## src/rtl/input_stream_loader_if.sv

```systemverilog
// Loader bus: host input stream, instruction/data memory write ports and loader status.
// The checksum signal exists only when LOADER_CHECKSUM_EN is defined.
interface input_stream_loader_if #(
   parameter int IN_WIDTH   = 16,
   parameter int DATA_WIDTH = 32,
   parameter int ADDR_WIDTH = 16
);
   logic [IN_WIDTH-1:0]   input_data;
   logic                  input_vld;
   logic                  input_rdy;
   logic                  instr_wen;
   logic [ADDR_WIDTH-1:0] instr_wadr;
   logic [DATA_WIDTH-1:0] instr_wdata;
   logic                  mem_wen;
   logic                  mem_wrdy;
   logic [ADDR_WIDTH-1:0] mem_wadr;
   logic [DATA_WIDTH-1:0] mem_wdata;
   logic [ADDR_WIDTH-1:0] output_max_adr;
   logic [ADDR_WIDTH-1:0] output_adr_offset;
   logic                  cfg_vld;
   logic                  load_done;
   logic                  core_done;
`ifdef LOADER_CHECKSUM_EN
   logic [DATA_WIDTH-1:0] checksum;
`endif

   modport slave (
      input  input_data, input_vld, mem_wrdy, core_done,
      output input_rdy, instr_wen, instr_wadr, instr_wdata,
      output mem_wen, mem_wadr, mem_wdata,
      output output_max_adr, output_adr_offset, cfg_vld, load_done
`ifdef LOADER_CHECKSUM_EN
      , output checksum
`endif
   );

   modport master (
      output input_data, input_vld, mem_wrdy, core_done,
      input  input_rdy, instr_wen, instr_wadr, instr_wdata,
      input  mem_wen, mem_wadr, mem_wdata,
      input  output_max_adr, output_adr_offset, cfg_vld, load_done
`ifdef LOADER_CHECKSUM_EN
      , input checksum
`endif
   );
endinterface

```

## src/rtl/input_stream_loader.sv

```systemverilog
// Front-end loader: parses config beats, then instruction and data word pairs, into memories.
// Optional running XOR checksum of all assembled words under LOADER_CHECKSUM_EN.
//
// state   | meaning
// S_CFG   | capturing config beats in fixed order
// S_INSTR | pairing beats into instruction words, one-cycle write strobe
// S_DATA  | pairing beats into data words, write held until mem_wrdy
// S_DONE  | load complete, stream blocked until core_done
module input_stream_loader #(
   parameter int IN_WIDTH    = 16,
   parameter int DATA_WIDTH  = 32,
   parameter int ADDR_WIDTH  = 16,
   parameter int NUM_CONFIGS = 5
) (
   input logic                  clk,
   input logic                  rst_n,
   input_stream_loader_if.slave bus
);
   localparam int CW            = $clog2(NUM_CONFIGS);
   localparam int CFG_INSTR_MAX = 0;
   localparam int CFG_IN_MAX    = 1;
   localparam int CFG_IN_OFFSET = 2;
   localparam int CFG_OUT_MAX   = 3;
   localparam int CFG_OUT_OFS   = 4;

   typedef enum logic [1:0] {S_CFG, S_INSTR, S_DATA, S_DONE} state_t;

   state_t                state_q;
   logic [ADDR_WIDTH-1:0] cfg_q [NUM_CONFIGS];
   logic [CW-1:0]         cfg_cnt_q;
   logic [ADDR_WIDTH-1:0] instr_cnt_q;
   logic [ADDR_WIDTH-1:0] data_cnt_q;
   logic [IN_WIDTH-1:0]   half_q;
   logic                  hi_phase_q;
   logic                  last_q;
   logic                  cfg_vld_q;
   logic                  load_done_q;
   logic                  instr_wen_q;
   logic [ADDR_WIDTH-1:0] instr_wadr_q;
   logic [DATA_WIDTH-1:0] instr_wdata_q;
   logic                  mem_wen_q;
   logic [ADDR_WIDTH-1:0] mem_wadr_q;
   logic [DATA_WIDTH-1:0] mem_wdata_q;
`ifdef LOADER_CHECKSUM_EN
   logic [DATA_WIDTH-1:0] checksum_q;
`endif

   logic                  input_rdy;
   logic                  beat_fire;
   logic                  commit;
   logic [DATA_WIDTH-1:0] word_d;

   assign input_rdy = (state_q != S_DONE) && !(mem_wen_q && !bus.mem_wrdy);
   assign beat_fire = bus.input_vld && input_rdy;
   assign commit    = mem_wen_q && bus.mem_wrdy;
   assign word_d    = {bus.input_data, half_q};

   always_ff @(posedge clk) begin
      if (!rst_n) begin
         state_q       <= S_CFG;
         for (int i = 0; i < NUM_CONFIGS; i++) cfg_q[i] <= '0;
         cfg_cnt_q     <= '0;
         instr_cnt_q   <= '0;
         data_cnt_q    <= '0;
         half_q        <= '0;
         hi_phase_q    <= 1'b0;
         last_q        <= 1'b0;
         cfg_vld_q     <= 1'b0;
         load_done_q   <= 1'b0;
         instr_wen_q   <= 1'b0;
         instr_wadr_q  <= '0;
         instr_wdata_q <= '0;
         mem_wen_q     <= 1'b0;
         mem_wadr_q    <= '0;
         mem_wdata_q   <= '0;
`ifdef LOADER_CHECKSUM_EN
         checksum_q    <= '0;
`endif
      end else begin
         instr_wen_q <= 1'b0;
         load_done_q <= 1'b0;
         if (commit) mem_wen_q <= 1'b0;

         unique case (state_q)
            S_CFG: begin
               if (beat_fire) begin
                  cfg_q[cfg_cnt_q] <= bus.input_data;
                  if (cfg_cnt_q == CW'(NUM_CONFIGS - 1)) begin
                     cfg_cnt_q <= '0;
                     cfg_vld_q <= 1'b1;
                     state_q   <= S_INSTR;
                  end else begin
                     cfg_cnt_q <= cfg_cnt_q + CW'(1);
                  end
               end
            end

            S_INSTR: begin
               if (beat_fire && !hi_phase_q) begin
                  half_q     <= bus.input_data;
                  hi_phase_q <= 1'b1;
               end else if (beat_fire) begin
                  hi_phase_q    <= 1'b0;
                  instr_wen_q   <= 1'b1;
                  instr_wadr_q  <= instr_cnt_q;
                  instr_wdata_q <= word_d;
`ifdef LOADER_CHECKSUM_EN
                  checksum_q    <= checksum_q ^ word_d;
`endif
                  if (instr_cnt_q == cfg_q[CFG_INSTR_MAX]) begin
                     state_q    <= S_DATA;
                     data_cnt_q <= '0;
                  end else begin
                     instr_cnt_q <= instr_cnt_q + ADDR_WIDTH'(1);
                  end
               end
            end

            S_DATA: begin
               if (beat_fire && !hi_phase_q) begin
                  half_q     <= bus.input_data;
                  hi_phase_q <= 1'b1;
               end else if (beat_fire) begin
                  hi_phase_q  <= 1'b0;
                  mem_wen_q   <= 1'b1;
                  mem_wadr_q  <= cfg_q[CFG_IN_OFFSET] + data_cnt_q;
                  mem_wdata_q <= word_d;
                  last_q      <= (data_cnt_q == cfg_q[CFG_IN_MAX]);
                  data_cnt_q  <= data_cnt_q + ADDR_WIDTH'(1);
`ifdef LOADER_CHECKSUM_EN
                  checksum_q  <= checksum_q ^ word_d;
`endif
               end
               // the host sends nothing after the last word, so its commit cannot collide with a new beat
               if (commit && last_q) begin
                  last_q      <= 1'b0;
                  load_done_q <= 1'b1;
                  state_q     <= S_DONE;
               end
            end

            S_DONE: begin
               if (bus.core_done) begin
                  state_q     <= S_CFG;
                  cfg_vld_q   <= 1'b0;
                  cfg_cnt_q   <= '0;
                  instr_cnt_q <= '0;
                  data_cnt_q  <= '0;
                  hi_phase_q  <= 1'b0;
`ifdef LOADER_CHECKSUM_EN
                  checksum_q  <= '0;
`endif
               end
            end
         endcase
      end
   end

   assign bus.input_rdy         = input_rdy;
   assign bus.instr_wen         = instr_wen_q;
   assign bus.instr_wadr        = instr_wadr_q;
   assign bus.instr_wdata       = instr_wdata_q;
   assign bus.mem_wen           = mem_wen_q;
   assign bus.mem_wadr          = mem_wadr_q;
   assign bus.mem_wdata         = mem_wdata_q;
   assign bus.output_max_adr    = cfg_q[CFG_OUT_MAX];
   assign bus.output_adr_offset = cfg_q[CFG_OUT_OFS];
   assign bus.cfg_vld           = cfg_vld_q;
   assign bus.load_done         = load_done_q;
`ifdef LOADER_CHECKSUM_EN
   assign bus.checksum          = checksum_q;
`endif
endmodule
```

## src/flat_wrapper.sv

```systemverilog
// flat-port wrapper written by rule: the top's interface ports become plain ports
module input_stream_loader_flat 
#(
   parameter int IN_WIDTH    = 16,
   parameter int DATA_WIDTH  = 32,
   parameter int ADDR_WIDTH  = 16,
   parameter int NUM_CONFIGS = 5
)
  (clk, rst_n, bus_input_data, bus_input_vld, bus_mem_wrdy, bus_core_done, bus_input_rdy, bus_instr_wen, bus_instr_wadr, bus_instr_wdata, bus_mem_wen, bus_mem_wadr, bus_mem_wdata, bus_output_max_adr, bus_output_adr_offset, bus_cfg_vld, bus_load_done);
  input_stream_loader_if #(.IN_WIDTH(IN_WIDTH), .DATA_WIDTH(DATA_WIDTH), .ADDR_WIDTH(ADDR_WIDTH)) bus_i ();
  input logic clk;
  input logic rst_n;
  input wire logic [$bits(bus_i.input_data)-1:0] bus_input_data;
  input wire logic [$bits(bus_i.input_vld)-1:0] bus_input_vld;
  input wire logic [$bits(bus_i.mem_wrdy)-1:0] bus_mem_wrdy;
  input wire logic [$bits(bus_i.core_done)-1:0] bus_core_done;
  output wire logic [$bits(bus_i.input_rdy)-1:0] bus_input_rdy;
  output wire logic [$bits(bus_i.instr_wen)-1:0] bus_instr_wen;
  output wire logic [$bits(bus_i.instr_wadr)-1:0] bus_instr_wadr;
  output wire logic [$bits(bus_i.instr_wdata)-1:0] bus_instr_wdata;
  output wire logic [$bits(bus_i.mem_wen)-1:0] bus_mem_wen;
  output wire logic [$bits(bus_i.mem_wadr)-1:0] bus_mem_wadr;
  output wire logic [$bits(bus_i.mem_wdata)-1:0] bus_mem_wdata;
  output wire logic [$bits(bus_i.output_max_adr)-1:0] bus_output_max_adr;
  output wire logic [$bits(bus_i.output_adr_offset)-1:0] bus_output_adr_offset;
  output wire logic [$bits(bus_i.cfg_vld)-1:0] bus_cfg_vld;
  output wire logic [$bits(bus_i.load_done)-1:0] bus_load_done;
  assign bus_i.input_data = bus_input_data;
  assign bus_i.input_vld = bus_input_vld;
  assign bus_i.mem_wrdy = bus_mem_wrdy;
  assign bus_i.core_done = bus_core_done;
  assign bus_input_rdy = bus_i.input_rdy;
  assign bus_instr_wen = bus_i.instr_wen;
  assign bus_instr_wadr = bus_i.instr_wadr;
  assign bus_instr_wdata = bus_i.instr_wdata;
  assign bus_mem_wen = bus_i.mem_wen;
  assign bus_mem_wadr = bus_i.mem_wadr;
  assign bus_mem_wdata = bus_i.mem_wdata;
  assign bus_output_max_adr = bus_i.output_max_adr;
  assign bus_output_adr_offset = bus_i.output_adr_offset;
  assign bus_cfg_vld = bus_i.cfg_vld;
  assign bus_load_done = bus_i.load_done;
  input_stream_loader #(.IN_WIDTH(IN_WIDTH), .DATA_WIDTH(DATA_WIDTH), .ADDR_WIDTH(ADDR_WIDTH), .NUM_CONFIGS(NUM_CONFIGS)) u_core (.clk(clk), .rst_n(rst_n), .bus(bus_i));
endmodule
```

## config.mk

```make
export PLATFORM = ihp-sg13g2
export DESIGN_NAME = input_stream_loader_flat
export DESIGN_NICKNAME = d
export VERILOG_FILES = /design/src/rtl/input_stream_loader_if.sv /design/src/rtl/input_stream_loader.sv /design/src/flat_wrapper.sv
export SDC_FILE = /design/constraint.sdc
export NUM_CORES = 1
export LEC_CHECK = 0
export BUFFER_PORTS_ARGS = -buffer_cell sg13g2_buf_2
export CAP_MARGIN = 10
export CELL_PAD_IN_SITES_DETAIL_PLACEMENT = 1
export CELL_PAD_IN_SITES_GLOBAL_PLACEMENT = 1
export CORE_MARGIN = 22
export CORE_UTILIZATION = 25
export CTS_CLUSTER_DIAMETER = 150
export DETAILED_ROUTE_END_ITERATION = 16
export PLACE_DENSITY = 0.61
export SETUP_SLACK_MARGIN = 0.15
export SLEW_MARGIN = 20
export SYNTH_ARGS = -nofsm -noshare
export SYNTH_HDL_FRONTEND = slang
export SYNTH_SLANG_ARGS = --single-unit
```

## constraint.sdc

```tcl
create_clock -name clk -period 4 [get_ports clk]
set_clock_uncertainty 0.2 [all_clocks]
set_input_delay 0.8 -clock clk [delete_from_list [all_inputs] [get_ports clk]]
set_output_delay 0.8 -clock clk [all_outputs]
set_load 0.05 [all_outputs]
```

==> qor.json, run 1 <==
{
  "post_cts_resize_count": 0,
  "synthesis.area_mm2": 0.0210,
  "tap_cells": 0,
  "cts_tree": "done",
  "num-nets-final": 1708,
  "finalWirelength_um": 52200,
  "post-synth-top-area-fraction": 0.547,
  "fin_total_pwr_mw": 5.67,
  "die_width_um": 334,
  "min_tclk_post_route_ns": 2.60,
  "endpoint_kind": "flip-flop",
  "synthesis.area_per_instance_um2": 16.4,
  "synth_comb_area_leader": "simple AND/OR/NAND/NOR gates",
  "post_drt_wl_per_cell_um": 30.9,
  "power.density_mw_per_mm2": 221,
  "viasPerCell": 5.43,
  "ctsHoldBuffers": 0,
  "worst_hold_margin_ns": 0.0923,
  "initial_core_util": 0.253,
  "grt_pass1_vias": 9936,
  "floorplan.die_area_mm2": 0.112,
  "core_region_area_mm2": 0.0833,
  "drc": 0,
  "report.final.hold_viol_count": 0,
  "timing.setup.critical_path_class": "input port to flip-flop",
  "transition_time_at_the_pin_with_the_least_slew_margin_ns": 0.548,
  "synth.yosys.warnings": 1,
  "floorplan.io_pins": 154,
  "fraction_of_layout_instances_using_a_drive_strength_above_1": 0.119,
  "critPathLaunchType": "input port",
  "clk_path_buf_depth": 3,
  "drt.antenna.violating_nets": 0,
  "fmax_ghz": 0.385,
  "die_h_um": 334,
  "critPathMaxFanout": 8,
  "clk_root_buffer_cell": "sg13g2_buf_16",
  "rows": 76,
  "max-vdd-ir-drop_mv": 8.82,
  "status": "complete, no violations",
  "overflow": 0,
  "finalSetupViolCount": 0,
  "setup_total_negative_slack_ns": 0,
  "final_min_period_over_clock_period": 0.649,
  "synth_flop_cell": "sg13g2_dfrbpq_1",
  "dr.first_iter.drc_count": 370,
  "synth.area.mux_share": 0.0156,
  "path_clk_slew_ns": 0.02,
  "detailedPlacementHpwl_um": 40000,
  "clock_insertion_delay_at_the_later_pin_of_the_skew_report_ns": 0.26,
  "synth_cells": 1280,
  "antenna_found_initial": 1,
  "maxSlewViolCount": 0,
  "grt_pass1_wl_um": 76800,
  "routabilityCongestion": 0.520,
  "drv.max_cap_violation_count": 0,
  "cts.htree.levels": 3,
  "ys_seq_area_frac": 0.547,
  "fanout_violations": 0,
  "slew_headroom": 0.782,
  "layout-area-overhead-vs-synth_pct": 21.9,
  "globalRouteTotalUtil": 0.0609,
  "worst_ep_arrival_time_ns": 2.53,
  "clock_sink_count": 235,
  "detail_route.first_pass.iterations": 4,
  "antennaDiodeCount": 0,
  "synth_compound_area_frac": 0.115,
  "synthSimpleGateAreaFrac": 0.211,
  "holdCritPathClass": "flip-flop to flip-flop",
  "synth_xor_area_frac": 0.0545,
  "count_of_vias_placed_by_the_detailed_router": 9165,
  "maximum_number_of_pins_on_one_net_before_global_route_repair": 9,
  "port_buffers": 153,
  "ys_types": 34,
  "yosys.area.top_type": "sg13g2_dfrbpq_1",
  "number_of_setup_buffers_added_after_cts": 0,
  "grt_setup_unrepaired": "no",
  "yosys_register_bits": 235,
  "cts_made_buffers": 39,
  "power_leakage_nw": 3570,
  "cp.required_ns": 3.94,
  "yosys-top-cells-area": "sg13g2_dfrbpq_1, sg13g2_nand2_1, sg13g2_a21oi_1, sg13g2_o21ai_1, sg13g2_buf_1"
}
-- cell usage after synthesis, types with 11 or more instances --
library cell	number
sg13g2_a21oi_1	132
sg13g2_a22oi_1	11
sg13g2_and2_1	25
sg13g2_buf_1	102
sg13g2_buf_8	11
sg13g2_dfrbpq_1	235
sg13g2_inv_1	15
sg13g2_mux2_1	16
sg13g2_nand2_1	311
sg13g2_nand2b_1	67
sg13g2_nand3_1	18
sg13g2_nor2_1	75
sg13g2_nor3_1	17
sg13g2_o21ai_1	100
sg13g2_xnor2_1	31
sg13g2_xor2_1	48
-- registers in the layout, indices dropped and copies added, names as in the netlist --
register,count
u_core.cfg_q,80
u_core.bus.instr_wdata,32
u_core.bus.mem_wdata,32
u_core.bus.instr_wadr,16
u_core.bus.mem_wadr,16
u_core.data_cnt_q,16
u_core.half_q,16
u_core.instr_cnt_q,16
u_core.cfg_cnt_q,3
u_core.state_q,2
u_core.bus.cfg_vld,1
u_core.bus.instr_wen,1
u_core.bus.load_done,1
u_core.bus.mem_wen,1
u_core.hi_phase_q,1
u_core.last_q,1
-- routing by layer --
layer   wire length [um]  up-vias  GRT usage
Metal1                 -     4954          -
Metal4               585        0          0
Metal5                 0        -          0
Metal2             28100     4149      0.148
Metal3             23500       62      0.100
-- worst paths after layout --
path / slack, ns / start / cells after the start / endpoint
setup / recovery: 1.40 / bus_mem_wrdy / 11 / u_core.bus.instr_wdata[14]$_SDFFE_PN0P_
hold / removal: 0.09 / u_core.bus.mem_wadr[11]$_SDFFE_PN0P_ / 2 / u_core.bus.mem_wadr[11]$_SDFFE_PN0P_
setup reg to reg: 1.76 / u_core.data_cnt_q[1]$_SDFFE_PN0P_ / 10 / u_core.data_cnt_q[15]$_SDFFE_PN0P_
hold reg to reg: 0.09 / u_core.bus.mem_wadr[11]$_SDFFE_PN0P_ / 2 / u_core.bus.mem_wadr[11]$_SDFFE_PN0P_
-- area by class of cell --
class,count,area (um2)
Fill cell,6022,57600
Sequential cell,235,11500
Multi-Input combinational cell,907,8320
Timing Repair Buffer,254,2120
Clock buffer,42,1910
Tie cell,235,1710
Inverter,15,81.6
-- kinds of logic after synthesis --
group           after synthesis
flops                       235
compound gates              257
mux                          17
buf+inv                     137
xor+xnor                     79
simple gates                554
other cells                   1
-- placed cells by master (no fill, tap or decap), types with 2 or more instances in the layout --
cell,count
sg13g2_a21oi_1,132
sg13g2_buf_2,153
sg13g2_a22oi_1,11
sg13g2_nand3_1,18
sg13g2_nand2_1,311
sg13g2_nor4_1,8
sg13g2_xor2_1,48
sg13g2_dfrbpq_1,235
sg13g2_and3_1,4
sg13g2_xnor2_1,31
sg13g2_nor3_2,3
sg13g2_or2_1,4
sg13g2_buf_1,101
sg13g2_inv_1,15
sg13g2_nor2_1,75
sg13g2_nand3b_1,2
sg13g2_nor2b_1,6
sg13g2_nor3_1,17
sg13g2_a21o_1,8
sg13g2_and4_1,6
sg13g2_o21ai_1,100
sg13g2_tiehi,235
sg13g2_a221oi_1,5
sg13g2_and2_1,25
sg13g2_nand4_1,4
sg13g2_buf_16,42
sg13g2_mux2_1,16
sg13g2_nor2_2,2
sg13g2_nand2b_1,67
-- report_power, final --
group | total, mW | switching [mW] | internal, mW
clock | 2.30 | 0.771 | 1.53
combinational | 0.143 | 0.109 | 0.0343
sequential | 3.23 | 0.0127 | 3.22
total | 5.67 | 0.892 | 4.78
-- through the flow --
stage	utilization	cell area, um2	worst slack, ns	cells
global route	0.308	25700	1.21	1688
finish	0.308	25700	1.40	1688
CTS	0.308	25700	1.47	1688
floorplan	-	22700	1.69	1514
detailed placement	0.285	23700	1.16	1646
global placement	0.285	23700	1.30	1646
-- worst max-delay path, cell delays in order --
cell	delay [ns]
sg13g2_buf_2	0.06
sg13g2_nand2b_1	0.12
sg13g2_nand3_1	0.22
sg13g2_nor3_1	0.24
sg13g2_buf_1	0.22
sg13g2_buf_1	0.17
sg13g2_buf_1	0.16
sg13g2_buf_1	0.18
sg13g2_buf_1	0.19
sg13g2_nand2b_1	0.11
sg13g2_a21oi_1	0.06
Note: power is estimated with default switching activity, not from simulation.
==> inputs of run 2 (changes only) <==
--- a/config.mk
+++ b/config.mk
@@ -13,7 +13,7 @@
 export CORE_UTILIZATION = 25
 export CTS_CLUSTER_DIAMETER = 150
 export DETAILED_ROUTE_END_ITERATION = 16
-export PLACE_DENSITY = 0.61
+export PLACE_DENSITY = 0.63
 export SETUP_SLACK_MARGIN = 0.15
 export SLEW_MARGIN = 20
 export SYNTH_ARGS = -nofsm -noshare
==> constraint.sdc (replaced) <==
create_clock -name clk -period 2.35 [get_ports clk]
set_clock_uncertainty 0.2 [all_clocks]
set_input_delay 0.47 -clock clk [delete_from_list [all_inputs] [get_ports clk]]
set_output_delay 0.47 -clock clk [all_outputs]
set_load 0.05 [all_outputs]
==> run 2 against run 1 <==
Net effect:
- worst setup slack worse by 1.1 ns
- critical path depth decreased by 2
- final cell count is 1.6% higher
- register-to-register slack got worse by 1.4 ns
- die area stayed put
- utilization is 0.31 points higher
- total power is 70% higher
==> qor.json, run 2 (synthesis results as in run 1) <==
{
  "drt.antenna.violating_nets": {"value": 0, "change": "unchanged"},
  "globalRouteTotalUtil": {"value": 0.0612, "change": "+0.000262"},
  "report.final.hold_viol_count": {"value": 0, "change": "unchanged"},
  "endpoint_kind": "flip-flop",
  "cts_made_buffers": {"value": 39, "change": "unchanged"},
  "post_drt_wl_per_cell": {"value": 30.5, "unit": "um", "change": "-1.3%"},
  "cp.required": {"value": 2.29, "unit": "ns", "change": "-1.65 ns"},
  "flip_flop_count_of_the_largest_register_all_copies_and_words_added": {"value": 80, "change": "unchanged"},
  "transition_time_at_the_pin_with_the_least_slew_margin": {"value": 0.307, "unit": "ns", "change": "-0.241 ns"},
  "antenna_found_initial": {"value": 0, "change": "-1"},
  "maximum_number_of_pins_on_one_net_before_global_route_repair": {"value": 9, "change": "unchanged"},
  "setup_total_negative_slack": {"value": 0, "unit": "ns", "change": "unchanged"},
  "dr.first_iter.drc_count": {"value": 345, "change": "-6.8%"},
  "top_layer": "Metal4",
  "port_buffers": {"value": 153, "change": "unchanged"},
  "timing.final.ws_setup": {"value": 0.314, "unit": "ns", "change": "-1.09 ns"},
  "core_region_area": {"value": 0.0833, "unit": "mm2", "change": "unchanged"},
  "metal4_length": {"value": 363, "unit": "um", "change": "-38%"},
  "timing.setup.critical_path_class": "flip-flop to flip-flop",
  "metal3_wirelength": {"value": 24200, "unit": "um", "change": "+2.9%"},
  "detail_route.first_pass.iterations": {"value": 4, "change": "unchanged"},
  "num-nets-final": {"value": 1735, "change": "+1.6%"},
  "holdCritPathClass": "flip-flop to flip-flop",
  "worstRegToRegCells": {"value": 9, "change": "-1"},
  "finalSetupViolCount": {"value": 0, "change": "unchanged"},
  "min_delay_path_depth": {"value": 2, "change": "unchanged"},
  "clk_path_buf_depth": {"value": 3, "change": "unchanged"},
  "power_leakage": {"value": 3550, "unit": "nW", "change": "-0.69%"},
  "overflow": {"value": 0, "change": "unchanged"},
  "viasPerCell": {"value": 5.40, "change": "-0.54%"},
  "count_of_vias_placed_by_the_detailed_router": {"value": 9261, "change": "+1.0%"},
  "maxSlewViolCount": {"value": 0, "change": "unchanged"},
  "final_min_period_over_clock_period": 0.867,
  "fillCellCount": {"value": 6022, "change": "unchanged"},
  "drc": {"value": 0, "change": "unchanged"},
  "routabilityCongestion": {"value": 0.526, "change": "+1.2%"},
  "post-place-ws": {"value": 0.0929, "unit": "ns", "change": "-1.07 ns"},
  "die_width": {"value": 334, "unit": "um", "change": "unchanged"},
  "drv.max_cap_violation_count": {"value": 0, "change": "unchanged"},
  "clk_root_buffer_cell": "sg13g2_buf_16",
  "worst_ep_arrival_time": {"value": 1.98, "unit": "ns", "change": "-0.55 ns"},
  "final_design_area_no_fill": {"value": 0.0259, "unit": "mm2", "change": "+1.0%"},
  "floorplan.io_pins": {"value": 154, "change": "unchanged"},
  "cts.htree.levels": {"value": 3, "change": "unchanged"},
  "detailedPlacementHpwl": {"value": 40200, "unit": "um", "change": "+0.46%"},
  "max-vdd-ir-drop": {"value": 11.0, "unit": "mV", "change": "+24%"},
  "floorplan.die_area": {"value": 0.112, "unit": "mm2", "change": "unchanged"},
  "layout-area-overhead-vs-synth_pct": 23.1,
  "die_h": {"value": 334, "unit": "um", "change": "unchanged"},
  "largest-register": "u_core.cfg_q",
  "finalWirelength": {"value": 52400, "unit": "um", "change": "+0.31%"},
  "fraction_of_layout_instances_using_a_drive_strength_above_1": {"value": 0.128, "change": "+0.00920"},
  "grt_pass1_wl": {"value": 77100, "unit": "um", "change": "+0.45%"},
  "slew_headroom": {"value": 0.878, "change": "+0.0960"},
  "most_common_cell_after_layout_fill_and_taps_aside": "sg13g2_nand2_1",
  "wirelength_metal2": {"value": 27800, "unit": "um", "change": "-1.0%"},
  "power.density": {"value": 372, "unit": "mW/mm2", "change": "+68%"},
  "critPathLaunchType": "flip-flop",
  "fmax_ghz": 0.491,
  "post-place-cells": {"value": 1668, "change": "+1.3%"},
  "clock_sink_count": {"value": 235, "change": "unchanged"},
  "initial_core_util": {"value": 0.253, "change": "unchanged"},
  "total_cell_area_at_the_placement_stage": {"value": 0.0240, "unit": "mm2", "change": "+0.89%"},
  "path_clk_slew": {"value": 0.03, "unit": "ns", "change": "about the same"},
  "antennaDiodeCount": {"value": 0, "change": "unchanged"},
  "worst_hold_margin": {"value": 0.0906, "unit": "ns", "change": "-0.00174 ns"},
  "grt_pass1_vias": {"value": 10077, "change": "+1.4%"},
  "clock_insertion_delay_at_the_later_pin_of_the_skew_report": {"value": 0.26, "unit": "ns", "change": "about the same"},
  "status": "complete, no violations",
  "grt_setup_unrepaired": "no",
  "critPathMaxFanout": {"value": 8, "change": "unchanged"},
  "mostFrequentLayoutCells": "sg13g2_nand2_1, sg13g2_dfrbpq_1, sg13g2_tiehi, sg13g2_buf_2, sg13g2_a21oi_1",
  "rows": {"value": 76, "change": "unchanged"},
  "stdcell_count": {"value": 1715, "change": "+1.6%"},
  "tap_cells": {"value": 0, "change": "unchanged"},
  "fanout_violations": {"value": 0, "change": "unchanged"},
  "cts_tree": "done",
  "min_tclk_post_route_ns": 2.04
}
run 2: what timing repair did:
item                                   CTS  global route
resized for setup                        0             1
endpoints found under the hold margin    0             0
hold buffers                             0             0
setup buffers                            0             5
setup endpoints to repair                0            18
run 2: worst max-delay path, stage by stage (launching register included):
cell and delay, ns:
sg13g2_dfrbpq_1 0.27, sg13g2_and3_1 0.22, sg13g2_and4_1 0.25, sg13g2_nand3_1 0.16, sg13g2_nor3_2 0.14, sg13g2_and2_1 0.18
sg13g2_nand3_1 0.18, sg13g2_o21ai_1 0.13, sg13g2_and3_1 0.15, sg13g2_nor3_2 0.04
run 2: cell type report:
| cell class | instances | area (um2) | share of cell area |
|---|---|---|---|
| flip-flops and latches | 235 | 11500 | 0.444 |
| multi-input cells | 907 | 8330 | 0.321 |
| repair buffers | 281 | 2380 | 0.0917 |
| clock buffers | 42 | 1910 | 0.0735 |
| tie cells | 235 | 1710 | 0.0658 |
| inverters | 15 | 81.6 | 0.00315 |
run 2: routing by layer:
layer   track usage  up-vias
Metal5            0        -
Metal4            0        0
Metal3        0.102       53
Metal2        0.147     4204
Metal1            -     5004
run 2: worst paths after layout:
path              slack (ns)                                   end                                 start
setup reg to reg        0.31    u_core.data_cnt_q[15]$_SDFFE_PN0P_     u_core.data_cnt_q[1]$_SDFFE_PN0P_
hold / removal          0.09  u_core.bus.mem_wadr[13]$_SDFFE_PN0P_  u_core.bus.mem_wadr[13]$_SDFFE_PN0P_
setup / recovery        0.31    u_core.data_cnt_q[15]$_SDFFE_PN0P_     u_core.data_cnt_q[1]$_SDFFE_PN0P_
hold reg to reg         0.09  u_core.bus.mem_wadr[13]$_SDFFE_PN0P_  u_core.bus.mem_wadr[13]$_SDFFE_PN0P_
run 2: through the flow:
step / utilization / power (mW)
floorplan: - / 5.69
global placement: 0.288 / 5.79
detailed placement: 0.288 / 5.79
CTS: 0.311 / 9.71
global route: 0.311 / 9.90
finish: 0.311 / 9.65
run 2: power breakdown:
part / internal (mW) / total, mW / switching (mW)
Clock: 2.60 / 3.90 / 1.29
Combinational: 0.0629 / 0.253 / 0.190
Sequential: 5.47 / 5.50 / 0.0220
Total: 8.14 / 9.65 / 1.51
==> inputs of run 3 (changes only) <==
--- a/config.mk
+++ b/config.mk
@@ -9,7 +9,7 @@
 export CAP_MARGIN = 10
 export CELL_PAD_IN_SITES_DETAIL_PLACEMENT = 1
 export CELL_PAD_IN_SITES_GLOBAL_PLACEMENT = 1
-export CORE_MARGIN = 22
+export CORE_MARGIN = 25
 export CORE_UTILIZATION = 25
 export CTS_CLUSTER_DIAMETER = 150
 export DETAILED_ROUTE_END_ITERATION = 16
==> constraint.sdc (replaced) <==
create_clock -name clk -period 2.35 [get_ports clk]
set_clock_uncertainty 0.2 [all_clocks]
set_input_delay 0.235 -clock clk [delete_from_list [all_inputs] [get_ports clk]]
set_output_delay 0.235 -clock clk [all_outputs]
set_load 0.05 [all_outputs]
==> run 3 against run 2 <==
Net effect:
- sequential cell count stayed put
- combinational power hardly changed
- design area is 0.23% lower
- sequential power hardly changed
- clock-buffer cell count stayed put
- clock power hardly changed
- worst setup slack worse by 0.0022 ns
- utilization hardly changed
- non-clock buffer count is 3 lower
- wire length is 0.10% higher
- total power is 0.17% lower
- critical path type unchanged
- critical endpoint unchanged
- largest cell class unchanged
==> qor.json, run 3 (synthesis results as in run 1) <==
{
  "final_design_area_no_fill": {"value": 0.0258, "unit": "mm2", "change": "-0.23%"},
  "crit_path_max_delay_cell_type": "sg13g2_dfrbpq_1",
  "endpoint_kind": "flip-flop",
  "finalWirelength": {"value": 52400, "unit": "um", "change": "+0.10%"},
  "fanout_violations": {"value": 0, "change": "unchanged"},
  "initial_core_util": {"value": 0.253, "change": "+0.000419"},
  "detailedPlacementHpwl": {"value": 40900, "unit": "um", "change": "+1.9%"},
  "antenna_found_initial": {"value": 0, "change": "unchanged"},
  "timing.setup.critical_path_class": "flip-flop to flip-flop",
  "power_leakage": {"value": 3540, "unit": "nW", "change": "-0.34%"},
  "globalRouteTotalUtil": {"value": 0.0586, "change": "-0.00259"},
  "cp_slowest_stage_delay": {"value": 0.23, "unit": "ns", "change": "-0.04 ns"},
  "stdcell_count": {"value": 1712, "change": "-0.17%"},
  "port_buffers": {"value": 153, "change": "unchanged"},
  "post_drt_wl_per_cell": {"value": 30.6, "unit": "um", "change": "+0.28%"},
  "drc": {"value": 0, "change": "unchanged"},
  "clk_path_buf_depth": {"value": 3, "change": "unchanged"},
  "flip_flop_count_of_the_largest_register_all_copies_and_words_added": {"value": 80, "change": "unchanged"},
  "cts_made_buffers": {"value": 39, "change": "unchanged"},
  "largest-register": "u_core.cfg_q",
  "cp_num_buf_inv": {"value": 0, "change": "unchanged"},
  "worstPathCellList": "and3_1 > and4_1 > nand3_1 > nor3_2 > and2_1 > nand3_1 > o21ai_1 > and3_1 > nor3_2",
  "grt_setup_unrepaired": "no",
  "path_clk_slew": {"value": 0.02, "unit": "ns", "change": "about the same"},
  "final_min_period_over_clock_period": {"value": 0.867, "change": "+0.000936"},
  "dr.first_iter.drc_count": {"value": 379, "change": "+9.9%"},
  "clock_sink_count": {"value": 235, "change": "unchanged"},
  "min_to": "u_core.cfg_q[0][14]$_SDFFCE_PN0P_",
  "fillCellCount": {"value": 6050, "change": "+0.46%"},
  "status": "complete, no violations",
  "area_taken_by_multi_input_logic_gates": {"value": 0.00833, "unit": "mm2", "change": "about the same"},
  "viasPerCell": {"value": 5.40, "change": "about the same"},
  "layout-area-overhead-vs-synth_pct": 22.8,
  "worstRegToRegCells": {"value": 9, "change": "unchanged"},
  "maximum_number_of_pins_on_one_net_before_global_route_repair": {"value": 9, "change": "unchanged"},
  "rr_endpoint": "u_core.data_cnt_q[15]$_SDFFE_PN0P_",
  "critPathLaunchType": "flip-flop",
  "die_h": {"value": 340, "unit": "um", "change": "+1.8%"},
  "routabilityCongestion": {"value": 0.519, "change": "-1.5%"},
  "clk_root_buffer_cell": "sg13g2_buf_16",
  "rr_startpoint": "u_core.data_cnt_q[1]$_SDFFE_PN0P_",
  "layout.area.seq": {"value": 0.0115, "unit": "mm2", "change": "unchanged"},
  "rows": {"value": 76, "change": "unchanged"},
  "cp.required": {"value": 2.29, "unit": "ns", "change": "about the same"},
  "min_delay_path_depth": {"value": 3, "change": "+1"},
  "holdCritPathClass": "input port to flip-flop",
  "cts_tree": "done",
  "mostFrequentLayoutCells": "sg13g2_nand2_1, sg13g2_dfrbpq_1, sg13g2_tiehi, sg13g2_buf_2, sg13g2_a21oi_1",
  "min_tclk_post_route": {"value": 2.04, "unit": "ns", "change": "+0.00220 ns"},
  "grt_pass1_vias": {"value": 10053, "change": "-0.24%"},
  "layout.core_utilization": {"value": 0.311, "change": "about the same"},
  "total_cell_area_at_the_placement_stage": {"value": 0.0239, "unit": "mm2", "change": "-0.16%"},
  "drv.max_cap_violation_count": {"value": 0, "change": "unchanged"},
  "post-place-cells": {"value": 1669, "change": "+0.060%"},
  "antennaDiodeCount": {"value": 0, "change": "unchanged"},
  "critPathMaxFanout": {"value": 6, "change": "-2"},
  "clock_insertion_delay_at_the_later_pin_of_the_skew_report": {"value": 0.26, "unit": "ns", "change": "about the same"},
  "overflow": {"value": 0, "change": "unchanged"},
  "grt_pass1_wl": {"value": 76800, "unit": "um", "change": "-0.48%"},
  "power.density": {"value": 373, "unit": "mW/mm2", "change": "about the same"},
  "cts.htree.levels": {"value": 3, "change": "unchanged"},
  "worstSetupStartpoint": "u_core.data_cnt_q[1]$_SDFFE_PN0P_",
  "most_common_cell_after_layout_fill_and_taps_aside": "sg13g2_nand2_1",
  "max-vdd-ir-drop": {"value": 4.33, "unit": "mV", "change": "-61%"},
  "die_width": {"value": 340, "unit": "um", "change": "+1.8%"},
  "drt.antenna.violating_nets": {"value": 0, "change": "unchanged"},
  "fraction_of_layout_instances_using_a_drive_strength_above_1": {"value": 0.121, "change": "-0.00737"},
  "timing.critical_path.max_delay_family": "simple AND/OR/NAND/NOR gates",
  "tap_cells": {"value": 0, "change": "unchanged"},
  "count_of_vias_placed_by_the_detailed_router": {"value": 9243, "change": "-0.19%"},
  "setup_total_negative_slack": {"value": 0, "unit": "ns", "change": "unchanged"},
  "min_from": "bus_input_data[14]",
  "maxSlewViolCount": {"value": 0, "change": "unchanged"},
  "core_region_area": {"value": 0.0832, "unit": "mm2", "change": "-0.17%"},
  "worst_ep_arrival_time": {"value": 1.98, "unit": "ns", "change": "about the same"},
  "transition_time_at_the_pin_with_the_least_slew_margin": {"value": 0.342, "unit": "ns", "change": "+0.0353 ns"},
  "num-nets-final": {"value": 1732, "change": "-0.17%"},
  "finalSetupViolCount": {"value": 0, "change": "unchanged"},
  "reg2reg_slack": {"value": 0.31, "unit": "ns", "change": "about the same"},
  "detail_route.first_pass.iterations": {"value": 4, "change": "unchanged"},
  "slew_headroom": {"value": 0.864, "change": "-0.0141"},
  "fmax": {"value": 0.491, "unit": "GHz", "change": "-0.11%"},
  "floorplan.die_area": {"value": 0.116, "unit": "mm2", "change": "+3.6%"},
  "floorplan.io_pins": {"value": 154, "change": "unchanged"},
  "report.final.hold_viol_count": {"value": 0, "change": "unchanged"}
}
-- run 3: cell count changes in the layout (fill, tap and decap cells not counted) --
cell and delta:
sg13g2_dlygate4sd3_1 +1, sg13g2_nor2_1 +1, sg13g2_nor2_2 -1, sg13g2_buf_1 +9, sg13g2_buf_2 -8, sg13g2_nor3_2 +1
sg13g2_nor3_1 -1, sg13g2_buf_4 -5
-- run 3: worst reg2reg max path: stages, from the launching register on --
cell             delay, ns
sg13g2_dfrbpq_1       0.23
sg13g2_and3_1         0.21
sg13g2_and4_1         0.23
sg13g2_nand3_1        0.22
sg13g2_nor3_2         0.15
sg13g2_and2_1         0.18
sg13g2_nand3_1        0.18
sg13g2_o21ai_1        0.13
sg13g2_and3_1         0.16
sg13g2_nor3_2         0.04
-- run 3: stage by stage --
stage | hold WS (ns) | total power, mW | worst slack [ns]
after global routing | 0.0235 | 9.90 | 0.163
final | 0.0599 | 9.63 | 0.311
after detailed placement | 0.0907 | 5.79 | 0.126
after floorplan | 0.0764 | 5.69 | 0.414
after global placement | 0.0860 | 5.78 | 0.239
after CTS | 0.0158 | 9.70 | 0.246
-- run 3: final cells by class --
class | count | area share
tie | 235 | 0.0660
timing repair buffer | 278 | 0.0895
clock buffer | 42 | 0.0737
multi-input combinational | 907 | 0.322
sequential | 235 | 0.445
inverter | 15 | 0.00316
-- run 3: worst max path at each step --
stage / cells after the start / endpoint / slack (ns)
2_1_floorplan: 13 / u_core.data_cnt_q[15]$_SDFFE_PN0P_ / 0.41
3_3_place_gp: 11 / u_core.bus.instr_wdata[29]$_SDFFE_PN0P_ / 0.24
3_5_place_dp: 11 / u_core.bus.instr_wdata[25]$_SDFFE_PN0P_ / 0.13
4_1_cts: 10 / u_core.bus.instr_wdata[30]$_SDFFE_PN0P_ / 0.25
5_1_grt: 10 / u_core.cfg_q[0][5]$_SDFFCE_PN0P_ / 0.16
6_report: 9 / u_core.data_cnt_q[15]$_SDFFE_PN0P_ / 0.31
-- run 3: power by group --
part / switching [mW] / internal, mW / total, mW
logic: 0.187 / 0.0629 / 0.250
registers: 0.0228 / 5.47 / 5.50
clock network: 1.28 / 2.60 / 3.88
total: 1.49 / 8.14 / 9.63
-- run 3: repair_timing --
action,4_1_cts,5_1_grt
endpoints found under the hold margin,1,0
endpoints found under the setup margin,0,10
setup buffers,0,0
hold buffers,1,0
resized for setup,0,2
-- run 3: routing by layer --
layer	up-vias	track usage	wire length (um)
Metal5	-	0	0
Metal3	44	0.0968	24100
Metal2	4215	0.142	28100
Metal4	0	0.0000728	240
Metal1	4984	-	-
